$ cat src/rtl/fifo_pkg.sv
// Shared helpers for the width-converting FIFO family.
// Width ratios, log2 and lane ordering used by both the top and the RAM.
package fifo_pkg;

    // Lane 0 of a wide word holds the oldest narrow unit.
    localparam bit PACK_LSB_FIRST = 1'b1;

    function automatic int clog2(input int v);
        int r;
        r = 0;
        for (int i = 0; i < 31; i++) begin
            if ((1 << i) < v) r = i + 1;
        end
        return r;
    endfunction

    function automatic int min_w(input int a, input int b);
        return (a < b) ? a : b;
    endfunction

    function automatic int ratio(input int num, input int den);
        return num / den;
    endfunction

    function automatic int lane(input int i, input int n);
        return PACK_LSB_FIRST ? i : (n - 1 - i);
    endfunction

endpackage

$ cat src/rtl/sync_fifo_ram.sv
// Simple dual-port register array moving several RAM units per access.
// Write is clocked, read is combinational.
module sync_fifo_ram
    import fifo_pkg::*;
#(
    parameter int RAM_DEPTH      = 32,
    parameter int RAM_ADDR_WIDTH = 5,
    parameter int RAM_WIDTH      = 8,
    parameter int WR_IND         = 1,
    parameter int RD_IND         = 4
) (
    input  logic                          clk,
    input  logic                          wr_en,
    input  logic [RAM_ADDR_WIDTH-1:0]     wr_addr,
    input  logic [WR_IND*RAM_WIDTH-1:0]   wr_data,
    input  logic [RAM_ADDR_WIDTH-1:0]     rd_addr,
    output logic [RD_IND*RAM_WIDTH-1:0]   rd_data
);

    logic [RAM_WIDTH-1:0] mem [RAM_DEPTH];

    always_ff @(posedge clk) begin
        if (wr_en) begin
            for (int i = 0; i < WR_IND; i++) begin
                mem[wr_addr + RAM_ADDR_WIDTH'(i)] <=
                    RAM_WIDTH'(wr_data >> (lane(i, WR_IND) * RAM_WIDTH));
            end
        end
    end

    always_comb begin
        rd_data = '0;
        for (int i = 0; i < RD_IND; i++) begin
            rd_data = rd_data |
                ((RD_IND*RAM_WIDTH)'(mem[rd_addr + RAM_ADDR_WIDTH'(i)])
                 << (lane(i, RD_IND) * RAM_WIDTH));
        end
    end

endmodule

$ cat src/rtl/sync_asym_fifo.sv
// Single-clock FIFO converting between power-of-two related bus widths.
// Flags and counts are registered from next-state pointers.
module sync_asym_fifo
    import fifo_pkg::*;
#(
    parameter int WR_WIDTH       = 8,
    parameter int RD_WIDTH       = 32,
    parameter int RAM_DEPTH      = 32,
    parameter int RAM_ADDR_WIDTH = 5,
    parameter bit FWFT           = 1'b0,
    parameter int AF_THR         = 28,
    parameter int AE_THR         = 1,
    localparam int RAM_WIDTH     = min_w(WR_WIDTH, RD_WIDTH),
    localparam int WR_IND        = ratio(WR_WIDTH, RAM_WIDTH),
    localparam int RD_IND        = ratio(RD_WIDTH, RAM_WIDTH),
    localparam int WR_CNT_WIDTH  = RAM_ADDR_WIDTH + 1 - clog2(WR_IND),
    localparam int RD_CNT_WIDTH  = RAM_ADDR_WIDTH + 1 - clog2(RD_IND)
) (
    input  logic                    clk,
    input  logic                    rst,
    input  logic                    wr_en,
    input  logic [WR_WIDTH-1:0]     wr_data,
    output logic                    fifo_full,
    output logic                    almost_full,
    output logic                    overflow,
    output logic [WR_CNT_WIDTH-1:0] wr_data_count,
    input  logic                    rd_en,
    output logic [RD_WIDTH-1:0]     rd_data,
    output logic                    rd_valid,
    output logic                    fifo_empty,
    output logic                    almost_empty,
    output logic                    underflow,
    output logic [RD_CNT_WIDTH-1:0] rd_data_count
);

    localparam int PW    = RAM_ADDR_WIDTH + 1;
    localparam int WR_SH = clog2(WR_IND);
    localparam int RD_SH = clog2(RD_IND);

    typedef logic [PW-1:0] ptr_t;

    ptr_t wr_ptr;
    ptr_t rd_ptr;
    ptr_t wr_ptr_nxt;
    ptr_t rd_ptr_nxt;
    ptr_t occ_nxt;

    logic wr_acc;
    logic rd_acc;
    logic full_nxt;
    logic empty_nxt;

    logic [WR_CNT_WIDTH-1:0] wr_cnt_nxt;
    logic [RD_CNT_WIDTH-1:0] rd_cnt_nxt;
    logic [RD_WIDTH-1:0]     ram_rd_data;

    // Registered flags gate acceptance; same-cycle traffic never unblocks.
    assign wr_acc = wr_en && !fifo_full;
    assign rd_acc = rd_en && !fifo_empty;

    always_comb begin
        wr_ptr_nxt = wr_acc ? (wr_ptr + ptr_t'(WR_IND)) : wr_ptr;
        rd_ptr_nxt = rd_acc ? (rd_ptr + ptr_t'(RD_IND)) : rd_ptr;
        occ_nxt    = wr_ptr_nxt - rd_ptr_nxt;
        full_nxt   = (ptr_t'(RAM_DEPTH) - occ_nxt) < ptr_t'(WR_IND);
        empty_nxt  = occ_nxt < ptr_t'(RD_IND);
        wr_cnt_nxt = WR_CNT_WIDTH'(occ_nxt >> WR_SH);
        rd_cnt_nxt = RD_CNT_WIDTH'(occ_nxt >> RD_SH);
    end

    always_ff @(posedge clk) begin
        if (rst) begin
            wr_ptr        <= '0;
            rd_ptr        <= '0;
            fifo_full     <= 1'b0;
            fifo_empty    <= 1'b1;
            almost_full   <= 1'b0;
            almost_empty  <= 1'b1;
            overflow      <= 1'b0;
            underflow     <= 1'b0;
            wr_data_count <= '0;
            rd_data_count <= '0;
        end else begin
            wr_ptr        <= wr_ptr_nxt;
            rd_ptr        <= rd_ptr_nxt;
            fifo_full     <= full_nxt;
            fifo_empty    <= empty_nxt;
            almost_full   <= int'(wr_cnt_nxt) >= AF_THR;
            almost_empty  <= int'(rd_cnt_nxt) <= AE_THR;
            overflow      <= wr_en && fifo_full;
            underflow     <= rd_en && fifo_empty;
            wr_data_count <= wr_cnt_nxt;
            rd_data_count <= rd_cnt_nxt;
        end
    end

    sync_fifo_ram #(
        .RAM_DEPTH      (RAM_DEPTH),
        .RAM_ADDR_WIDTH (RAM_ADDR_WIDTH),
        .RAM_WIDTH      (RAM_WIDTH),
        .WR_IND         (WR_IND),
        .RD_IND         (RD_IND)
    ) u_ram (
        .clk     (clk),
        .wr_en   (wr_acc),
        .wr_addr (wr_ptr[RAM_ADDR_WIDTH-1:0]),
        .wr_data (wr_data),
        .rd_addr (rd_ptr[RAM_ADDR_WIDTH-1:0]),
        .rd_data (ram_rd_data)
    );

    if (FWFT) begin : g_fwft
        assign rd_data  = fifo_empty ? '0 : ram_rd_data;
        assign rd_valid = !fifo_empty;
    end else begin : g_std
        always_ff @(posedge clk) begin
            if (rst) begin
                rd_data  <= '0;
                rd_valid <= 1'b0;
            end else begin
                rd_valid <= rd_acc;
                if (rd_acc) rd_data <= ram_rd_data;
            end
        end
    end

endmodule

$ cat config.mk
export PLATFORM = asap7
export DESIGN_NAME = sync_asym_fifo
export DESIGN_NICKNAME = d
export VERILOG_FILES = /design/src/rtl/fifo_pkg.sv /design/src/rtl/sync_fifo_ram.sv /design/src/rtl/sync_asym_fifo.sv
export SDC_FILE = /design/constraint.sdc
export NUM_CORES = 1
export LEC_CHECK = 0
export BUFFER_PORTS_ARGS = -buffer_cell BUFx4_ASAP7_75t_R
export CORE_ASPECT_RATIO = 0.8
export CORE_MARGIN = 1
export CORE_UTILIZATION = 41
export CORNER = BC
export DETAILED_ROUTE_END_ITERATION = 16
export SLEW_MARGIN = 0
export SYNTH_ARGS = -nofsm -noshare
export SYNTH_HDL_FRONTEND = slang
export SYNTH_SLANG_ARGS = --single-unit
$ cat constraint.sdc
# times in ps, capacitances in fF
create_clock -name clk -period 272 [get_ports clk]
set_input_delay 27.2 -clock clk [delete_from_list [all_inputs] [get_ports clk]]
set_output_delay 27.2 -clock clk [all_outputs]
set_load 2 [all_outputs]
$ cat asap7_excerpts/config.mk
# From asap7/config.mk (excerpt)
# The design's config.mk overrides what is set with ?=.
export DONT_USE_CELLS          = *x1p*_ASAP7* *xp*_ASAP7*
export DONT_USE_CELLS          += SDF* ICG*
export PLACE_DENSITY ?= 0.60
export MIN_ROUTING_LAYER       ?= M2
export MIN_CLK_ROUTING_LAYER   ?= M4
export MAX_ROUTING_LAYER       ?= M7
$ cat asap7_excerpts/tech.lef
# From asap7/lef/asap7_tech_1x_201209.lef (excerpt)
LAYER M2
  TYPE ROUTING ;
  DIRECTION HORIZONTAL ;
  WIDTH 0.018 ;
  PITCH 0.045 0.036 ;
END M2
LAYER M3
  TYPE ROUTING ;
  DIRECTION VERTICAL ;
  PITCH 0.036 ;
  WIDTH 0.018 ;
END M3
LAYER M4
  TYPE ROUTING ;
  DIRECTION HORIZONTAL ;
  PITCH 0.048 ;
  WIDTH 0.024 ;
END M4
LAYER M5
  TYPE ROUTING ;
  DIRECTION VERTICAL ;
  PITCH 0.048 ;
  WIDTH 0.024 ;
END M5
LAYER M6
  TYPE ROUTING ;
  DIRECTION HORIZONTAL ;
  PITCH 0.064 ;
  WIDTH 0.032 ;
END M6
LAYER M7
  TYPE ROUTING ;
  DIRECTION VERTICAL ;
  PITCH 0.064 ;
  WIDTH 0.032 ;
  TYPE ROUTING ;
  DIRECTION VERTICAL ;
END M7
# From asap7/lef/asap7sc7p5t_28_R_1x_220121a.lef (excerpt)
SITE asap7sc7p5t
  CLASS CORE ;
  SIZE 0.054 BY 0.270 ;
END asap7sc7p5t
$ cat asap7_excerpts/setRC.tcl
# From asap7/setRC.tcl (excerpt)
# Resistance in kohm and capacitance in fF, per um of wire. Final timing uses extracted values instead.
set_layer_rc -layer M2 -resistance 4.62311E-02 -capacitance 1.84542E-01
set_layer_rc -layer M3 -resistance 3.63251E-02 -capacitance 1.53955E-01
set_layer_rc -layer M4 -resistance 2.03083E-02 -capacitance 1.89434E-01
set_layer_rc -layer M5 -resistance 1.93005E-02 -capacitance 1.71593E-01
set_layer_rc -layer M6 -resistance 1.18619E-02 -capacitance 1.76146E-01
set_layer_rc -layer M7 -resistance 1.25311E-02 -capacitance 1.47030E-01
set_wire_rc -signal -resistance 3.23151E-02 -capacitance 1.73323E-01
set_wire_rc -clock -resistance 5.13971E-02 -capacitance 1.44549E-01
$ cat asap7_excerpts/cells.lib
/* Parts of the Liberty data used for synthesis and timing (excerpt, values as in the source).
   Cells: for some kinds of gate, the type with the most total area after synthesis of run 1. It
   also covers part of the worst setup path after layout of run 1. Delay tables are given for some
   arcs of that path, cut to the rows and columns near its slews and loads. Of an arc's conditions,
   only those that set its delay on the path are kept. Further tables are examples, with their first
   few index points only. All files have the units and conditions of the first. Everything else is
   left out. */
/* asap7/lib/NLDM/asap7sc7p5t_AO_RVT_FF_nldm_211120.lib.gz */
library (asap7sc7p5t_AO_RVT_FF_nldm_211120) {
  delay_model : table_lookup;
  capacitive_load_unit (1,ff);
  leakage_power_unit : "1pW";
  time_unit : "1ps";
  voltage_unit : "1V";
  input_threshold_pct_fall : 50;
  input_threshold_pct_rise : 50;
  nom_temperature : 0;
  nom_voltage : 0.77;
  output_threshold_pct_fall : 50;
  output_threshold_pct_rise : 50;
  slew_lower_threshold_pct_fall : 10;
  slew_lower_threshold_pct_rise : 10;
  slew_upper_threshold_pct_fall : 90;
  slew_upper_threshold_pct_rise : 90;
  operating_conditions (PVT_0P77V_0C) {
    process : 1;
    temperature : 0;
    voltage : 0.77;
  }
  lu_table_template (delay_template_7x7_x1) {
    variable_1 : input_net_transition;
    variable_2 : total_output_net_capacitance;
  }
  cell (AO21x1_ASAP7_75t_R) {
    area : 0.08748;
    pin (Y) {
      direction : output;
      function : "(A1 * A2) + (B)";
      timing () {
        related_pin : "A1";
        timing_sense : positive_unate;
        timing_type : combinational;
        cell_fall (delay_template_7x7_x1) {
          index_1 ("10, 20");
          index_2 ("0.72, 1.44");
          values ( \
            "15.7496, 17.9323", \
            "18.6259, 20.8265" \
          );
        }
      }
    }
    pin (A1) {
      direction : input;
      capacitance : 0.620008;
    }
    pin (A2) {
      direction : input;
      capacitance : 0.634173;
    }
    pin (B) {
      direction : input;
      capacitance : 0.634463;
    }
  }
}
/* asap7/lib/NLDM/asap7sc7p5t_INVBUF_RVT_FF_nldm_220122.lib.gz */
library (asap7sc7p5t_INVBUF_RVT_FF_nldm_211120) {
  lu_table_template (delay_template_7x7_x1) {
    variable_1 : input_net_transition;
    variable_2 : total_output_net_capacitance;
  }
  cell (BUFx6f_ASAP7_75t_R) {
    area : 0.1458;
    pin (Y) {
      direction : output;
      function : "A";
      timing () {
        related_pin : "A";
        timing_sense : positive_unate;
        timing_type : combinational;
        cell_fall (delay_template_7x7_x1) {
          index_1 ("10, 20, 40");
          index_2 ("46.08, 92.16");
          values ( \
            "31.841, 50.0699", \
            "34.9128, 53.1437", \
            "39.6808, 57.9089" \
          );
        }
      }
    }
    pin (A) {
      direction : input;
      capacitance : 1.33316;
    }
  }
}
/* asap7/lib/NLDM/asap7sc7p5t_OA_RVT_FF_nldm_211120.lib.gz */
library (asap7sc7p5t_OA_RVT_FF_nldm_211120) {
  lu_table_template (delay_template_7x7_x1) {
    variable_1 : input_net_transition;
    variable_2 : total_output_net_capacitance;
  }
  cell (OA211x2_ASAP7_75t_R) {
    area : 0.11664;
    leakage_power () {
      value : 109.87;
    }
    pin (Y) {
      direction : output;
      function : "(A1 * B * C) + (A2 * B * C)";
      timing () {
        related_pin : "A2";
        timing_sense : positive_unate;
        timing_type : combinational;
        cell_fall (delay_template_7x7_x1) {
          index_1 ("80, 160, 320");
          index_2 ("1.44, 2.88");
          values ( \
            "40.6716, 43.6046", \
            "52.8442, 56.0481", \
            "70.808, 74.3536" \
          );
        }
      }
      timing () {
        related_pin : "B";
        timing_sense : positive_unate;
        timing_type : combinational;
        when : "(A1 * A2 * C)";
        cell_fall (delay_template_7x7_x1) {
          index_1 ("5, 10, 20");
          index_2 ("1.44, 2.88");
          values ( \
            "25.5709, 28.4498", \
            "27.1545, 30.0301", \
            "30.2822, 33.1619" \
          );
        }
      }
    }
    pin (A1) {
      direction : input;
      capacitance : 0.541166;
    }
    pin (A2) {
      direction : input;
      capacitance : 0.570419;
    }
    pin (B) {
      direction : input;
      capacitance : 0.437017;
    }
    pin (C) {
      direction : input;
      capacitance : 0.447261;
    }
  }
}
/* asap7/lib/NLDM/asap7sc7p5t_SIMPLE_RVT_FF_nldm_211120.lib.gz */
library (asap7sc7p5t_SIMPLE_RVT_FF_nldm_250407) {
  lu_table_template (delay_template_7x7) {
    variable_1 : input_net_transition;
    variable_2 : total_output_net_capacitance;
  }
  cell (NAND2x1_ASAP7_75t_R) {
    area : 0.08748;
    cell_leakage_power : 73.0228;
    leakage_power () {
      value : 73.0228;
    }
    pin (Y) {
      direction : output;
      function : "(!A) + (!B)";
    }
    pin (A) {
      direction : input;
      capacitance : 1.07898;
    }
    pin (B) {
      direction : input;
      capacitance : 1.08055;
    }
  }
  cell (OR3x1_ASAP7_75t_R) {
    area : 0.08748;
    pin (Y) {
      direction : output;
      function : "(A) + (B) + (C)";
      timing () {
        related_pin : "C";
        timing_sense : positive_unate;
        timing_type : combinational;
        cell_fall (delay_template_7x7) {
          index_1 ("10, 20");
          index_2 ("0.72, 1.44");
          values ( \
            "20.6325, 23.1986", \
            "22.3352, 24.8895" \
          );
        }
      }
    }
    pin (A) {
      direction : input;
      capacitance : 0.653695;
    }
    pin (B) {
      direction : input;
      capacitance : 0.613187;
    }
    pin (C) {
      direction : input;
      capacitance : 0.646268;
    }
  }
}
/* asap7/lib/NLDM/asap7sc7p5t_SEQ_RVT_FF_nldm_220123.lib */
library (asap7sc7p5t_SEQ_RVT_FF_nldm_220123) {
  lu_table_template (delay_template_7x7) {
    variable_1 : input_net_transition;
    variable_2 : total_output_net_capacitance;
  }
  power_lut_template (passive_power_template_7x1) {
    variable_1 : input_transition_time;
  }
  cell (DFFHQNx1_ASAP7_75t_R) {
    area : 0.2916;
    leakage_power () {
      value : 150.698;
    }
    pin (QN) {
      direction : output;
      function : "IQN";
    }
    pin (CLK) {
      direction : input;
      capacitance : 0.52201;
      internal_power () {
        when : "(!D * !QN)";
        fall_power (passive_power_template_7x1) {
          index_1 ("5, 10, 20");
          values ( \
            "0.729938, 0.724046, 0.718802" \
          );
        }
      }
    }
    pin (D) {
      direction : input;
      capacitance : 0.62135;
    }
    ff (IQN,IQNN) {
      clocked_on : "CLK";
      next_state : "!D";
    }
  }
  cell (DFFHQNx3_ASAP7_75t_R) {
    area : 0.32076;
    pin (QN) {
      direction : output;
      function : "IQN";
      timing () {
        related_pin : "CLK";
        timing_sense : non_unate;
        timing_type : rising_edge;
        cell_fall (delay_template_7x7) {
          index_1 ("10, 20");
          index_2 ("5.76, 11.52, 23.04");
          values ( \
            "56.0784, 64.429, 77.0307", \
            "58.8273, 67.1793, 79.7628" \
          );
        }
      }
    }
    pin (CLK) {
      direction : input;
      capacitance : 0.522174;
    }
    pin (D) {
      direction : input;
      capacitance : 0.621641;
    }
    ff (IQN,IQNN) {
      clocked_on : "CLK";
      next_state : "!D";
    }
  }
}
# Cells and area after synthesis of run 1, for the excerpt's cell types
# cell n area_um2
set synth_cell_usage {}
lappend synth_cell_usage {DFFHQNx1 309 90.104}
lappend synth_cell_usage {NAND2x1 276 24.144}
lappend synth_cell_usage {OA211x2 162 18.896}
lappend synth_cell_usage {AO21x1 158 13.822}
lappend synth_cell_usage {OR3x1 75 6.561}
lappend synth_cell_usage {BUFx6f 3 0.437}
lappend synth_cell_usage {{other types (28)} 674 52.911}
lappend synth_cell_usage {total 1657 206.876}

# Slew, load and delay along the final worst setup path of run 1
# With extracted wires. A load is pins plus wire; the timer also models wire resistance, so a delay can differ from the table's value at that load.
dict set report layout_path_start {
  path_kind {register -> register}
  launch_clk_at_ps 67.6
}
# cell arc edge_in_out input_wire_delay_ps input_slew_ps output_load_fF arc_delay_ps t_out_ps
set layout_arcs {}
lappend layout_arcs {DFFHQNx3 {CLK -> QN} {rise -> fall} 0.0 13.6 7.04 58.6 126.3}
lappend layout_arcs {BUFx6f {A -> Y} {fall -> fall} 0.8 30.7 66.38 24.2 151.3}
lappend layout_arcs {OA211x2 {A2 -> Y} {fall -> fall} 58.8 186.5 0.79 54.3 264.4}
lappend layout_arcs {OR3x1 {C -> Y} {fall -> fall} 0.1 13.4 0.89 21.8 286.2}
lappend layout_arcs {AO21x1 {A1 -> Y} {fall -> fall} 0.1 10.8 1.40 17.9 304.2}
lappend layout_arcs {OA211x2 {B -> Y} {fall -> fall} 0.4 11.0 0.66 25.9 330.5}
dict set report layout_path_end {
  arrival_time_ps 330.6
  t_required_ps 336.0
  path_slack_ps 5.4
}

==> results of run 1 <==
-- path summary, 6_finish.rpt --
check,start,endpoint,slack [ps],cells after the start
worst max-delay path,rd_ptr[2]$_SDFF_PP0_,rd_data[9]$_SDFFE_PP0P_,5,5
worst max register to register,rd_ptr[2]$_SDFF_PP0_,rd_data[9]$_SDFFE_PP0P_,5,5
worst min register to register,u_ram.mem[5][4]$_DFFE_PP_,u_ram.mem[5][4]$_DFFE_PP_,45,2
worst min-delay path,wr_en,wr_data_count[0]$_SDFF_PP0_,8,5
-- timing repair --
action                                  4_1_cts  5_1_grt
hold buffers                                 17        0
hold endpoints to repair                     48        0
endpoints found under the setup margin        0        0
resized for setup                             0        0
-- power breakdown --
| part | switching [W] | total [W] | internal (W) |
|---|---|---|---|
| clock | 0.000625 | 0.00137 | 0.000740 |
| combinational | 0.000609 | 0.00124 | 0.000633 |
| sequential | 0.000107 | 0.00211 | 0.00201 |
| total | 0.00134 | 0.00472 | 0.00338 |
-- per-stage QoR --
step	hold slack (ps)	power (W)	worst slack (ps)
floorplan	27.21	0.003190	0.6890
global placement	44.89	0.003407	18.92
detailed placement	44.78	0.003410	17.89
CTS	5.420	0.004742	23.75
global route	6.621	0.004846	1.339
finish	7.611	0.004719	5.424
-- registers in the layout, indices dropped and copies added, names as in the netlist --
name,flops
almost_empty,1
almost_full,1
overflow,1
u_ram.mem,256
underflow,1
fifo_empty,1
rd_ptr,4
wr_data_count,6
fifo_full,1
wr_ptr,4
rd_valid,1
rd_data,32
-- worst reg2reg max path: stages, from the launching register on --
cell      delay, ps
DFFHQNx3         59
BUFx6f           25
OA211x2         113
OR3x1            22
AO21x1           18
OA211x2          26
-- cell type report --
cell class	count	area (um^2)	area share, %
timing repair buffer	120	11.53	5.270
clock inverter	3	0.5249	0.2398
clock buffer	28	7.173	3.278
multi-input combinational	1011	97.06	44.35
inverter	184	8.106	3.704
sequential	309	90.13	41.19
tap	148	4.316	1.972
-- logic make-up (layout without fill, tap and decap cells) --
| family | Yosys count | after routing | synth area share (%) |
|---|---|---|---|
| flip-flops | 309 | 309 | 43.55 |
| AND/OR/NAND/NOR | 533 | 533 | 22.83 |
| adder cells (fa/ha/maj) | 1 | 1 | 0.09867 |
| XOR/XNOR | 11 | 11 | 0.8810 |
| AO/OA/AOI/OAI | 466 | 466 | 23.10 |
| buffers and inverters | 337 | 335 | 9.529 |
-- metal layers --
metal | vias to the layer above | share of wire (%) | GRT usage, %
M1 | 5363 | - | -
M2 | 7450 | 46 | 21.56
M3 | 525 | 46 | 15.90
M4 | 74 | 5.9 | 1.306
M5 | 0 | 1.8 | 1.037
M6 | 0 | 0 | 0
M7 | - | 0 | 0
-- cells in the final DEF (no fill, tap or decap), drive strengths merged, types with 19 or more instances in the layout --
cell type,netlist,final
DFFHQN,309,309
NAND2,277,277
INV,184,186
OA211,162,162
AO21,159,159
BUF,153,148
OA21,139,139
NOR2,131,131
OR3,75,75
AND3,19,19
==> impl_metrics.py, run 1 <==
metrics = {
    "route": {
        "drt_wl_total_um": 4148,
        "wire_per_inst_um": 2.301,
        "viasPerCell": 7.439,
        "drcViolationCount": 0,
        "wl_m3_um": 1908,
        "wl_m4_um": 245,
        "drtPass1Iterations": 4,
        "drt-initial-drc-count": 282,
        "detail-route-antenna-nets": 0,
        "vias": 13410,
        "wl_m2_um": 1919,
    },
    "timing": {
        "final-hold-violation-count": 0,
        "min_period_ps": 266.6,
        "slew_headroom_pct": 39.59,
        "fin_tns_setup_ps": 0,
        "worst_clock_skew_ps": 8.000,
        "fin_crit_sh_pct": 98.01,
        "maxSlewViolCount": 0,
        "setup_viol": 0,
        "max_freq_ghz": 3.751,
        "worstMarginPinSlew_ps": 193.3,
        "grt_setup_unrepaired": "no",
    },
    "min_path": {
        "hold_class": "in -> reg",
    },
    "worst_setup_path": {
        "cp_slowest_cell": "DFFHQNx3",
        "crit_family": "compound AO/OA/AOI/OAI gates",
        "slowest_delay_ps": 59,
        "crit_path_end_kind": "register",
        "arrival_ps": 331,
        "startpoint_type": "register",
        "crit_chain": "BUFx6f, OA211x2, OR3x1, AO21x1, OA211x2",
        "crit_buf_inv": 1,
        "path_class": "reg -> reg",
        "worstPathRequired_ps": 336,
        "cp_common_cell": "OA211x2",
        "cp_max_fo": 70,
    },
    "clock_network": {
        "cts_buffers": 18,
        "clockBufferDepth": 3,
        "clock_latency_ps": 69,
        "tritoncts": "built",
        "clk_pin_slew_ps": 14,
        "h-tree-depth": 1,
        "cts-root-buf": "BUFx8",
        "cts_sinks": 309,
        "cts_setup_buffers": 0,
    },
    "floorplanning": {
        "io_pins": 61,
        "dieArea_um2": 599.0,
        "core_um2": 500.6,
        "die_y_um": 22.09,
        "die_w_um": 27.11,
        "initial_core_util_pct": 41.32,
        "rows": 74,
    },
    "placement": {
        "dp_hpwl_um": 2565,
        "place_inst": 1755,
        "io_buffers": 60,
        "gp_congestion": 0.5535,
        "placed_area_um2": 209.9,
    },
    "grt": {
        "grt_first_pass_wirelength_um": 6326,
        "gr-total-overflow": 0,
        "grt_usage_pct": 8.186,
        "grt_max_degree": 71,
        "grt_pass1_vias": 11610,
    },
    "logic_synthesis": {
        "synth.distinct_cells": 34,
        "ys_top_cells_by_area": "DFFHQNx1, NAND2x1, OA211x2, OA21x2, AO21x1",
        "yosys_warnings": 1,
        "synth.most_common_cell": "DFFHQNx1",
        "netlist_instances": 1657,
        "ys.flop_type": "DFFHQNx1",
        "async_reset_ff_share_pct": 0,
        "yosysTopAreaCellShare_pct": 43.55,
        "synth_largest_area_cell": "DFFHQNx1",
        "postSynthAreaPerCell_um2": 0.1248,
        "ys_seq_area_share_pct": 43.55,
        "synth_fp_nets": 1670,
        "synth_seq_cells": 309,
        "syn_area_um2": 206.9,
        "synth.top_cells.by_count": "DFFHQNx1, NAND2x1, INVx1, OA211x2, AO21x1",
    },
    "pwr": {
        "leakage_nw": 151.5,
        "ir_drop_uv": 8506,
        "powerDensity_nw_per_um2": 21560,
    },
    "finish": {
        "fillers": 2414,
        "fin_cells": 1803,
        "final_core_util_pct": 43.72,
        "nets": 1657,
        "diodes": 0,
        "design_area_um2": 218.8,
        "layout-drive-gt1-share_pct": 29.31,
        "syn_to_final_growth_pct": 5.786,
    },
    "status": {
        "outcome": "complete, no violations",
    },
    "flow_run": {
        "cap_viol_max_count": 0,
    },
}
Power figures use the tool's default switching activity.
==> inputs of run 2 (changes only) <==
- CTS_BUF_LIST: unset -> BUFx8_ASAP7_75t_R
==> impl_metrics.py, run 2 (synthesized netlist as in run 1, its figures left out) <==
metrics = {
    "worst_setup_path": {
        "worstPathRequired_ps": 331,
        "crit_path_end_kind": "register",
        "startpoint_type": "register",
        "path_class": "reg -> reg",
        "arrival_ps": 322,
        "cp_max_fo": 70,
    },
    "pwr": {
        "ir_drop_uv": 5688,
        "power.share.clock_pct": 29.8,
        "p_sw_w": 0.001332,
        "seqPwrFrac_pct": 44.3,
        "combPwrFrac_pct": 25.9,
        "internal_power_w": 0.003449,
        "p_sw_share_pct": 27.85,
        "powerDensity_nw_per_um2": 21770,
        "leakage_nw": 151.4,
    },
    "timing": {
        "worstMarginPinSlew_ps": 188.5,
        "grt_setup_unrepaired": "no",
        "fin_crit_sh_pct": 96.78,
        "max_freq_ghz": 3.799,
        "worst_clock_skew_ps": 4.310,
        "min_period_ps": 263.2,
        "final-hold-violation-count": 0,
        "slew_headroom_pct": 41.09,
        "setup_viol": 0,
        "fin_tns_setup_ps": 0,
        "maxSlewViolCount": 0,
    },
    "floorplanning": {
        "dieArea_um2": 599.0,
        "die_y_um": 22.09,
        "die_w_um": 27.11,
        "rows": 74,
        "initial_core_util_pct": 41.32,
        "io_pins": 61,
        "core_um2": 500.6,
    },
    "route": {
        "drcViolationCount": 0,
        "drt-initial-drc-count": 284,
        "vias": 13510,
        "viasPerCell": 7.395,
        "drt_wl_total_um": 4190,
        "drtPass1Iterations": 4,
        "wire_per_inst_um": 2.293,
        "detail-route-antenna-nets": 0,
    },
    "clock_network": {
        "h-tree-depth": 2,
        "cts_sinks": 309,
        "clk_pin_slew_ps": 12,
        "cts_setup_buffers": 0,
        "clock_latency_ps": 63,
        "ctsHoldBuffers": 7,
        "clockBufferDepth": 3,
        "cts-root-buf": "BUFx8",
        "cts_buffers": 37,
        "tritoncts": "built",
        "cts_resized": 0,
    },
    "flow_run": {
        "cap_viol_max_count": 0,
    },
    "finish": {
        "layout_common_cells": "DFFHQNx1, NAND2x1, INVx1",
        "diodes": 0,
        "syn_to_final_growth_pct": 6.152,
        "largest_reg_flops": 256,
        "fillers": 2455,
        "nets": 1666,
        "final_common_cell": "DFFHQNx1",
        "fin_cells": 1827,
        "top_register": "u_ram.mem",
        "layout-drive-gt1-share_pct": 29.42,
        "reg_top3": "u_ram.mem (256), rd_data (32), wr_data_count (6)",
    },
    "placement": {
        "io_buffers": 60,
        "dp_hpwl_um": 2565,
        "place_inst": 1755,
        "gp_congestion": 0.5535,
    },
    "grt": {
        "grt_first_pass_wirelength_um": 6397,
        "grt_max_degree": 71,
        "grt_pass1_vias": 11720,
        "gr-total-overflow": 0,
        "grt_usage_pct": 8.355,
    },
    "status": {
        "outcome": "complete, no violations",
    },
    "min_path": {
        "hold_class": "in -> reg",
    },
}
[run 2: cell count changes in the layout (fill, tap and decap cells not counted), sizes merged]
cell,before,now
CKINVDC,1,0
INV,186,201
BUF,148,158
[run 2: final cells by class]
class | instances | area [um^2] | share of cell area [%]
multi-input combinational | 1011 | 97.06 | 44.20
sequential | 309 | 90.13 | 41.04
timing repair buffer | 110 | 10.80 | 4.920
clock buffer | 48 | 8.398 | 3.824
inverter | 184 | 8.106 | 3.691
tap | 148 | 4.316 | 1.965
clock inverter | 17 | 0.7873 | 0.3585
[run 2: routing by layer]
layer / global-route usage [%] / routed length (um) / vias up
M7: 0 / 0 / -
M2: 21.58 / 1914 / 7469
M1: - / - / 5395
M6: 0 / 0 / 0
M3: 15.91 / 1910 / 549
M4: 1.641 / 265 / 98
M5: 1.646 / 100 / 0
[run 2: stage by stage]
step | cell area, um^2 | utilization, % | total power [W] | hold slack (ps) | worst slack, ps
2_1_floorplan | 206.9 | - | 0.003190 | 27.21 | 0.6890
4_1_cts | 219.6 | 43.87 | 0.004804 | 1.092 | 23.52
5_1_grt | 219.6 | 43.87 | 0.004921 | 1.041 | 2.605
6_report | 219.6 | 43.87 | 0.004781 | 4.141 | 8.761
3_5_place_dp | 209.9 | 41.93 | 0.003410 | 44.78 | 17.89
3_3_place_gp | 209.9 | 41.93 | 0.003407 | 44.89 | 18.92
[run 2: power groups by stage]
stage	combinational, W	clock (W)	sequential [W]
finish	0.00124	0.00142	0.00212
global route	0.00130	0.00150	0.00213
CTS	0.00124	0.00144	0.00212
detailed placement	0.00124	0	0.00217
global placement	0.00123	0	0.00217
floorplan	0.00103	0	0.00216
[run 2: worst paths after layout]
kind | start | endpoint | slack, ps | depth (start not counted)
max | rd_ptr[2]$_SDFF_PP0_ | rd_data[9]$_SDFFE_PP0P_ | 9 | 5
min | wr_data[2] | u_ram.mem[7][2]$_DFFE_PP_ | 4 | 2
max reg2reg | rd_ptr[2]$_SDFF_PP0_ | rd_data[9]$_SDFFE_PP0P_ | 9 | 5
min reg2reg | u_ram.mem[6][2]$_DFFE_PP_ | u_ram.mem[6][2]$_DFFE_PP_ | 45 | 2
[run 2: critical path, cell delays in order (launching register included)]
cell	delay, ps
DFFHQNx3	58
BUFx6f	24
OA211x2	54
OR3x1	22
AO21x1	18
OA211x2	26
==> inputs of run 3 (changes only) <==
- ABC_AREA: unset -> 1
- CORE_UTILIZATION: 41 -> 50
- PLACE_DENSITY: unset -> 0.71
- SYNTH_HIERARCHICAL: unset -> 1
- SYNTH_MINIMUM_KEEP_SIZE: unset -> 0
==> impl_metrics.py, run 3 <==
metrics = {
    "pwr": {
        "leakage_nw": 224.2,
        "powerDensity_nw_per_um2": 18720,
        "seqPwrFrac_pct": 33.8,
        "p_sw_share_pct": 38.76,
        "combPwrFrac_pct": 44.7,
        "ir_drop_uv": 6183,
        "power.share.clock_pct": 21.5,
        "internal_power_w": 0.003950,
        "p_sw_w": 0.002501,
    },
    "logic_synthesis": {
        "yosysTopAreaCellShare_pct": 27.26,
        "yosys_warnings": 33,
        "synth.most_common_cell": "NOR2x1",
        "ys_seq_area_share_pct": 27.26,
        "ys.flop_type": "DFFHQNx1",
        "async_reset_ff_share_pct": 0,
        "synth.top_cells.by_count": "NOR2x1, NAND2x1, OAI21x1, DFFHQNx1, AO21x1",
        "synth_seq_cells": 309,
        "synth_largest_area_cell": "DFFHQNx1",
        "netlist_instances": 2951,
        "postSynthAreaPerCell_um2": 0.1120,
        "ys_top_cells_by_area": "DFFHQNx1, NOR2x1, NAND2x1, OAI21x1, AO21x1",
        "synth.distinct_cells": 33,
        "syn_area_um2": 330.6,
    },
    "timing": {
        "min_period_ps": 271.1,
        "fin_tns_setup_ps": 0,
        "worstMarginPinSlew_ps": 1857,
        "maxSlewViolCount": 416,
        "setup_viol": 0,
        "final-hold-violation-count": 0,
        "grt_setup_unrepaired": "no",
        "worst_clock_skew_ps": 5.242,
        "fin_crit_sh_pct": 99.65,
        "max_freq_ghz": 3.689,
        "slew_headroom_pct": -480.2,
    },
    "status": {
        "violations": "max-slew violations",
        "outcome": "finished with violations",
    },
    "placement": {
        "gp_congestion": 0.6309,
        "placed_area_um2": 334.9,
        "io_buffers": 60,
        "dp_hpwl_um": 6312,
        "place_inst": 3092,
    },
    "finish": {
        "layout_common_cells": "NOR2x1, NAND2x1, OAI21x1",
        "reg_top3": "u_ram/mem (256), rd_data (32), wr_data_count (6)",
        "syn_to_final_growth_pct": 4.261,
        "final_common_cell": "NOR2x1",
        "diodes": 0,
        "top_register": "u_ram/mem",
        "design_area_um2": 344.7,
        "layout-drive-gt1-share_pct": 16.89,
        "largest_reg_flops": 256,
        "final_core_util_pct": 53.00,
        "nets": 2952,
        "fin_cells": 3172,
    },
    "min_path": {
        "hold_class": "in -> reg",
    },
    "clock_network": {
        "clock_latency_ps": 67,
        "clockBufferDepth": 3,
        "cts_setup_buffers": 0,
        "cts_sinks": 309,
        "cts-root-buf": "BUFx8",
        "h-tree-depth": 2,
        "clk_pin_slew_ps": 12,
        "tritoncts": "built",
        "cts_buffers": 38,
    },
    "grt": {
        "grt_first_pass_wirelength_um": 13020,
        "grt_max_degree": 424,
        "gr-total-overflow": 0,
        "top_usage_layer": "M2",
        "gr-usage-m3_pct": 24.93,
        "grt_usage_pct": 14.02,
        "grt_util_m2_pct": 34.94,
        "grt_pass1_vias": 21690,
        "m4_usage_pct": 6.218,
    },
    "worst_setup_path": {
        "cp_common_cell": "OA21x2",
        "startpoint_type": "register",
        "crit_buf_inv": 3,
        "cp_slowest_cell": "DFFHQNx1",
        "slowest_delay_ps": 46,
        "crit_chain": "INVx1, BUFx5, XOR2x2, INVx4, AOI21x1, OAI21x1, NAND2x1, OA21x2, OA21x2",
        "crit_family": "compound AO/OA/AOI/OAI gates",
        "arrival_ps": 328,
        "crit_path_end_kind": "register",
        "cp_max_fo": 29,
        "path_class": "reg -> reg",
        "worstPathRequired_ps": 329,
    },
    "floorplanning": {
        "core_um2": 650.3,
        "io_pins": 61,
        "rows": 84,
        "dieArea_um2": 768.6,
        "initial_core_util_pct": 50.83,
        "die_y_um": 25.00,
        "die_w_um": 30.75,
    },
    "route": {
        "drtPass1Iterations": 4,
        "vias": 25310,
        "wire_per_inst_um": 2.850,
        "drt_wl_total_um": 9040,
        "detail-route-antenna-nets": 0,
        "viasPerCell": 7.980,
        "drcViolationCount": 0,
        "drt-initial-drc-count": 474,
    },
    "flow_run": {
        "cap_viol_max_count": 0,
    },
}
## run 3: cell types whose count changed after synthesis, moves of 32 or more
| cell | change |
|---|---|
| OA211x2 | -162 |
| AO21x1 | +86 |
| OA21x2 | +62 |
| AOI21x1 | +141 |
| AND2x2 | +39 |
| OAI21x1 | +353 |
| INVx1 | +49 |
| OR3x1 | -73 |
| BUFx2 | +32 |
| NOR2x1 | +434 |
| NAND2x1 | +263 |
## run 3: power groups by stage
stage / clock, W / combinational (W) / sequential, W
final: 0.00139 / 0.00288 / 0.00218
after global routing: 0.00145 / 0.00286 / 0.00219
after CTS: 0.00138 / 0.00264 / 0.00218
after detailed placement: 0 / 0.00262 / 0.00224
after global placement: 0 / 0.00261 / 0.00223
after floorplan: 0 / 0.00220 / 0.00223
## run 3: through the flow
step	hold WS (ps)	setup slack [ps]	total power, W
6_report	4.948	0.9420	0.006451
3_3_place_gp	46.05	8.493	0.004842
5_1_grt	1.574	2.273	0.006497
2_1_floorplan	25.25	6.518	0.004427
3_5_place_dp	46.08	3.494	0.004861
4_1_cts	0.1898	5.741	0.006200
## run 3: final timing paths
path	cells past startpoint	slack [ps]	endpoint	startpoint
min	4	5	overflow$_SDFF_PP0_	wr_en
max reg2reg	9	0.9	rd_data[12]$_SDFFE_PP0P_	rd_ptr[3]$_SDFF_PP0_
max	9	0.9	rd_data[12]$_SDFFE_PP0P_	rd_ptr[3]$_SDFF_PP0_
min reg2reg	2	47	rd_data[7]$_SDFFE_PP0P_	rd_data[7]$_SDFFE_PP0P_
## run 3: logic make-up (layout without fill, tap and decap cells)
| group | Yosys count | after routing | synth area share (%) |
|---|---|---|---|
| XOR/XNOR | 16 | 16 | 0.7807 |
| AND/OR/NAND/NOR | 1216 | 1216 | 32.96 |
| buffers and inverters | 452 | 461 | 8.076 |
| flip-flops | 309 | 309 | 27.26 |
| other | 1 | 2 | 0.01323 |
| adder cells (fa/ha/maj) | 1 | 1 | 0.06175 |
| AO/OA/AOI/OAI | 956 | 956 | 30.85 |
## run 3: area by class of cell
cell class                      count  area [um^2]
Clock buffer                       42        7.348
Clock inverter                     20        1.094
Fill cell                        3386        305.7
Inverter                          246        11.07
Multi-Input combinational cell   2189        213.7
Sequential cell                   309        90.10
Tap cell                          211        6.153
Tie cell                            2      0.08748
Timing Repair Buffer              153        15.08
## run 3: repair_timing
item                                    in CTS  in global routing
endpoints found under the setup margin       0                  8
endpoints found under the hold margin      110                  1
hold buffers                                17                  1
resized for setup                            0                  3
## run 3: worst min-delay path: stages
cell,delay (ps)
BUFx2,10
BUFx4,19
BUFx2,14
AND3x1,11
## run 3: per-layer routing
layer / vias to the layer above / routed length [um] / share of wire (%)
M1: 9414 / - / -
M4: 223 / 1572 / 17
M7: - / 0 / 0
M3: 1954 / 3845 / 43
M5: 6 / 260 / 2.9
M2: 13710 / 3352 / 37
M6: 0 / 8 / 0.088
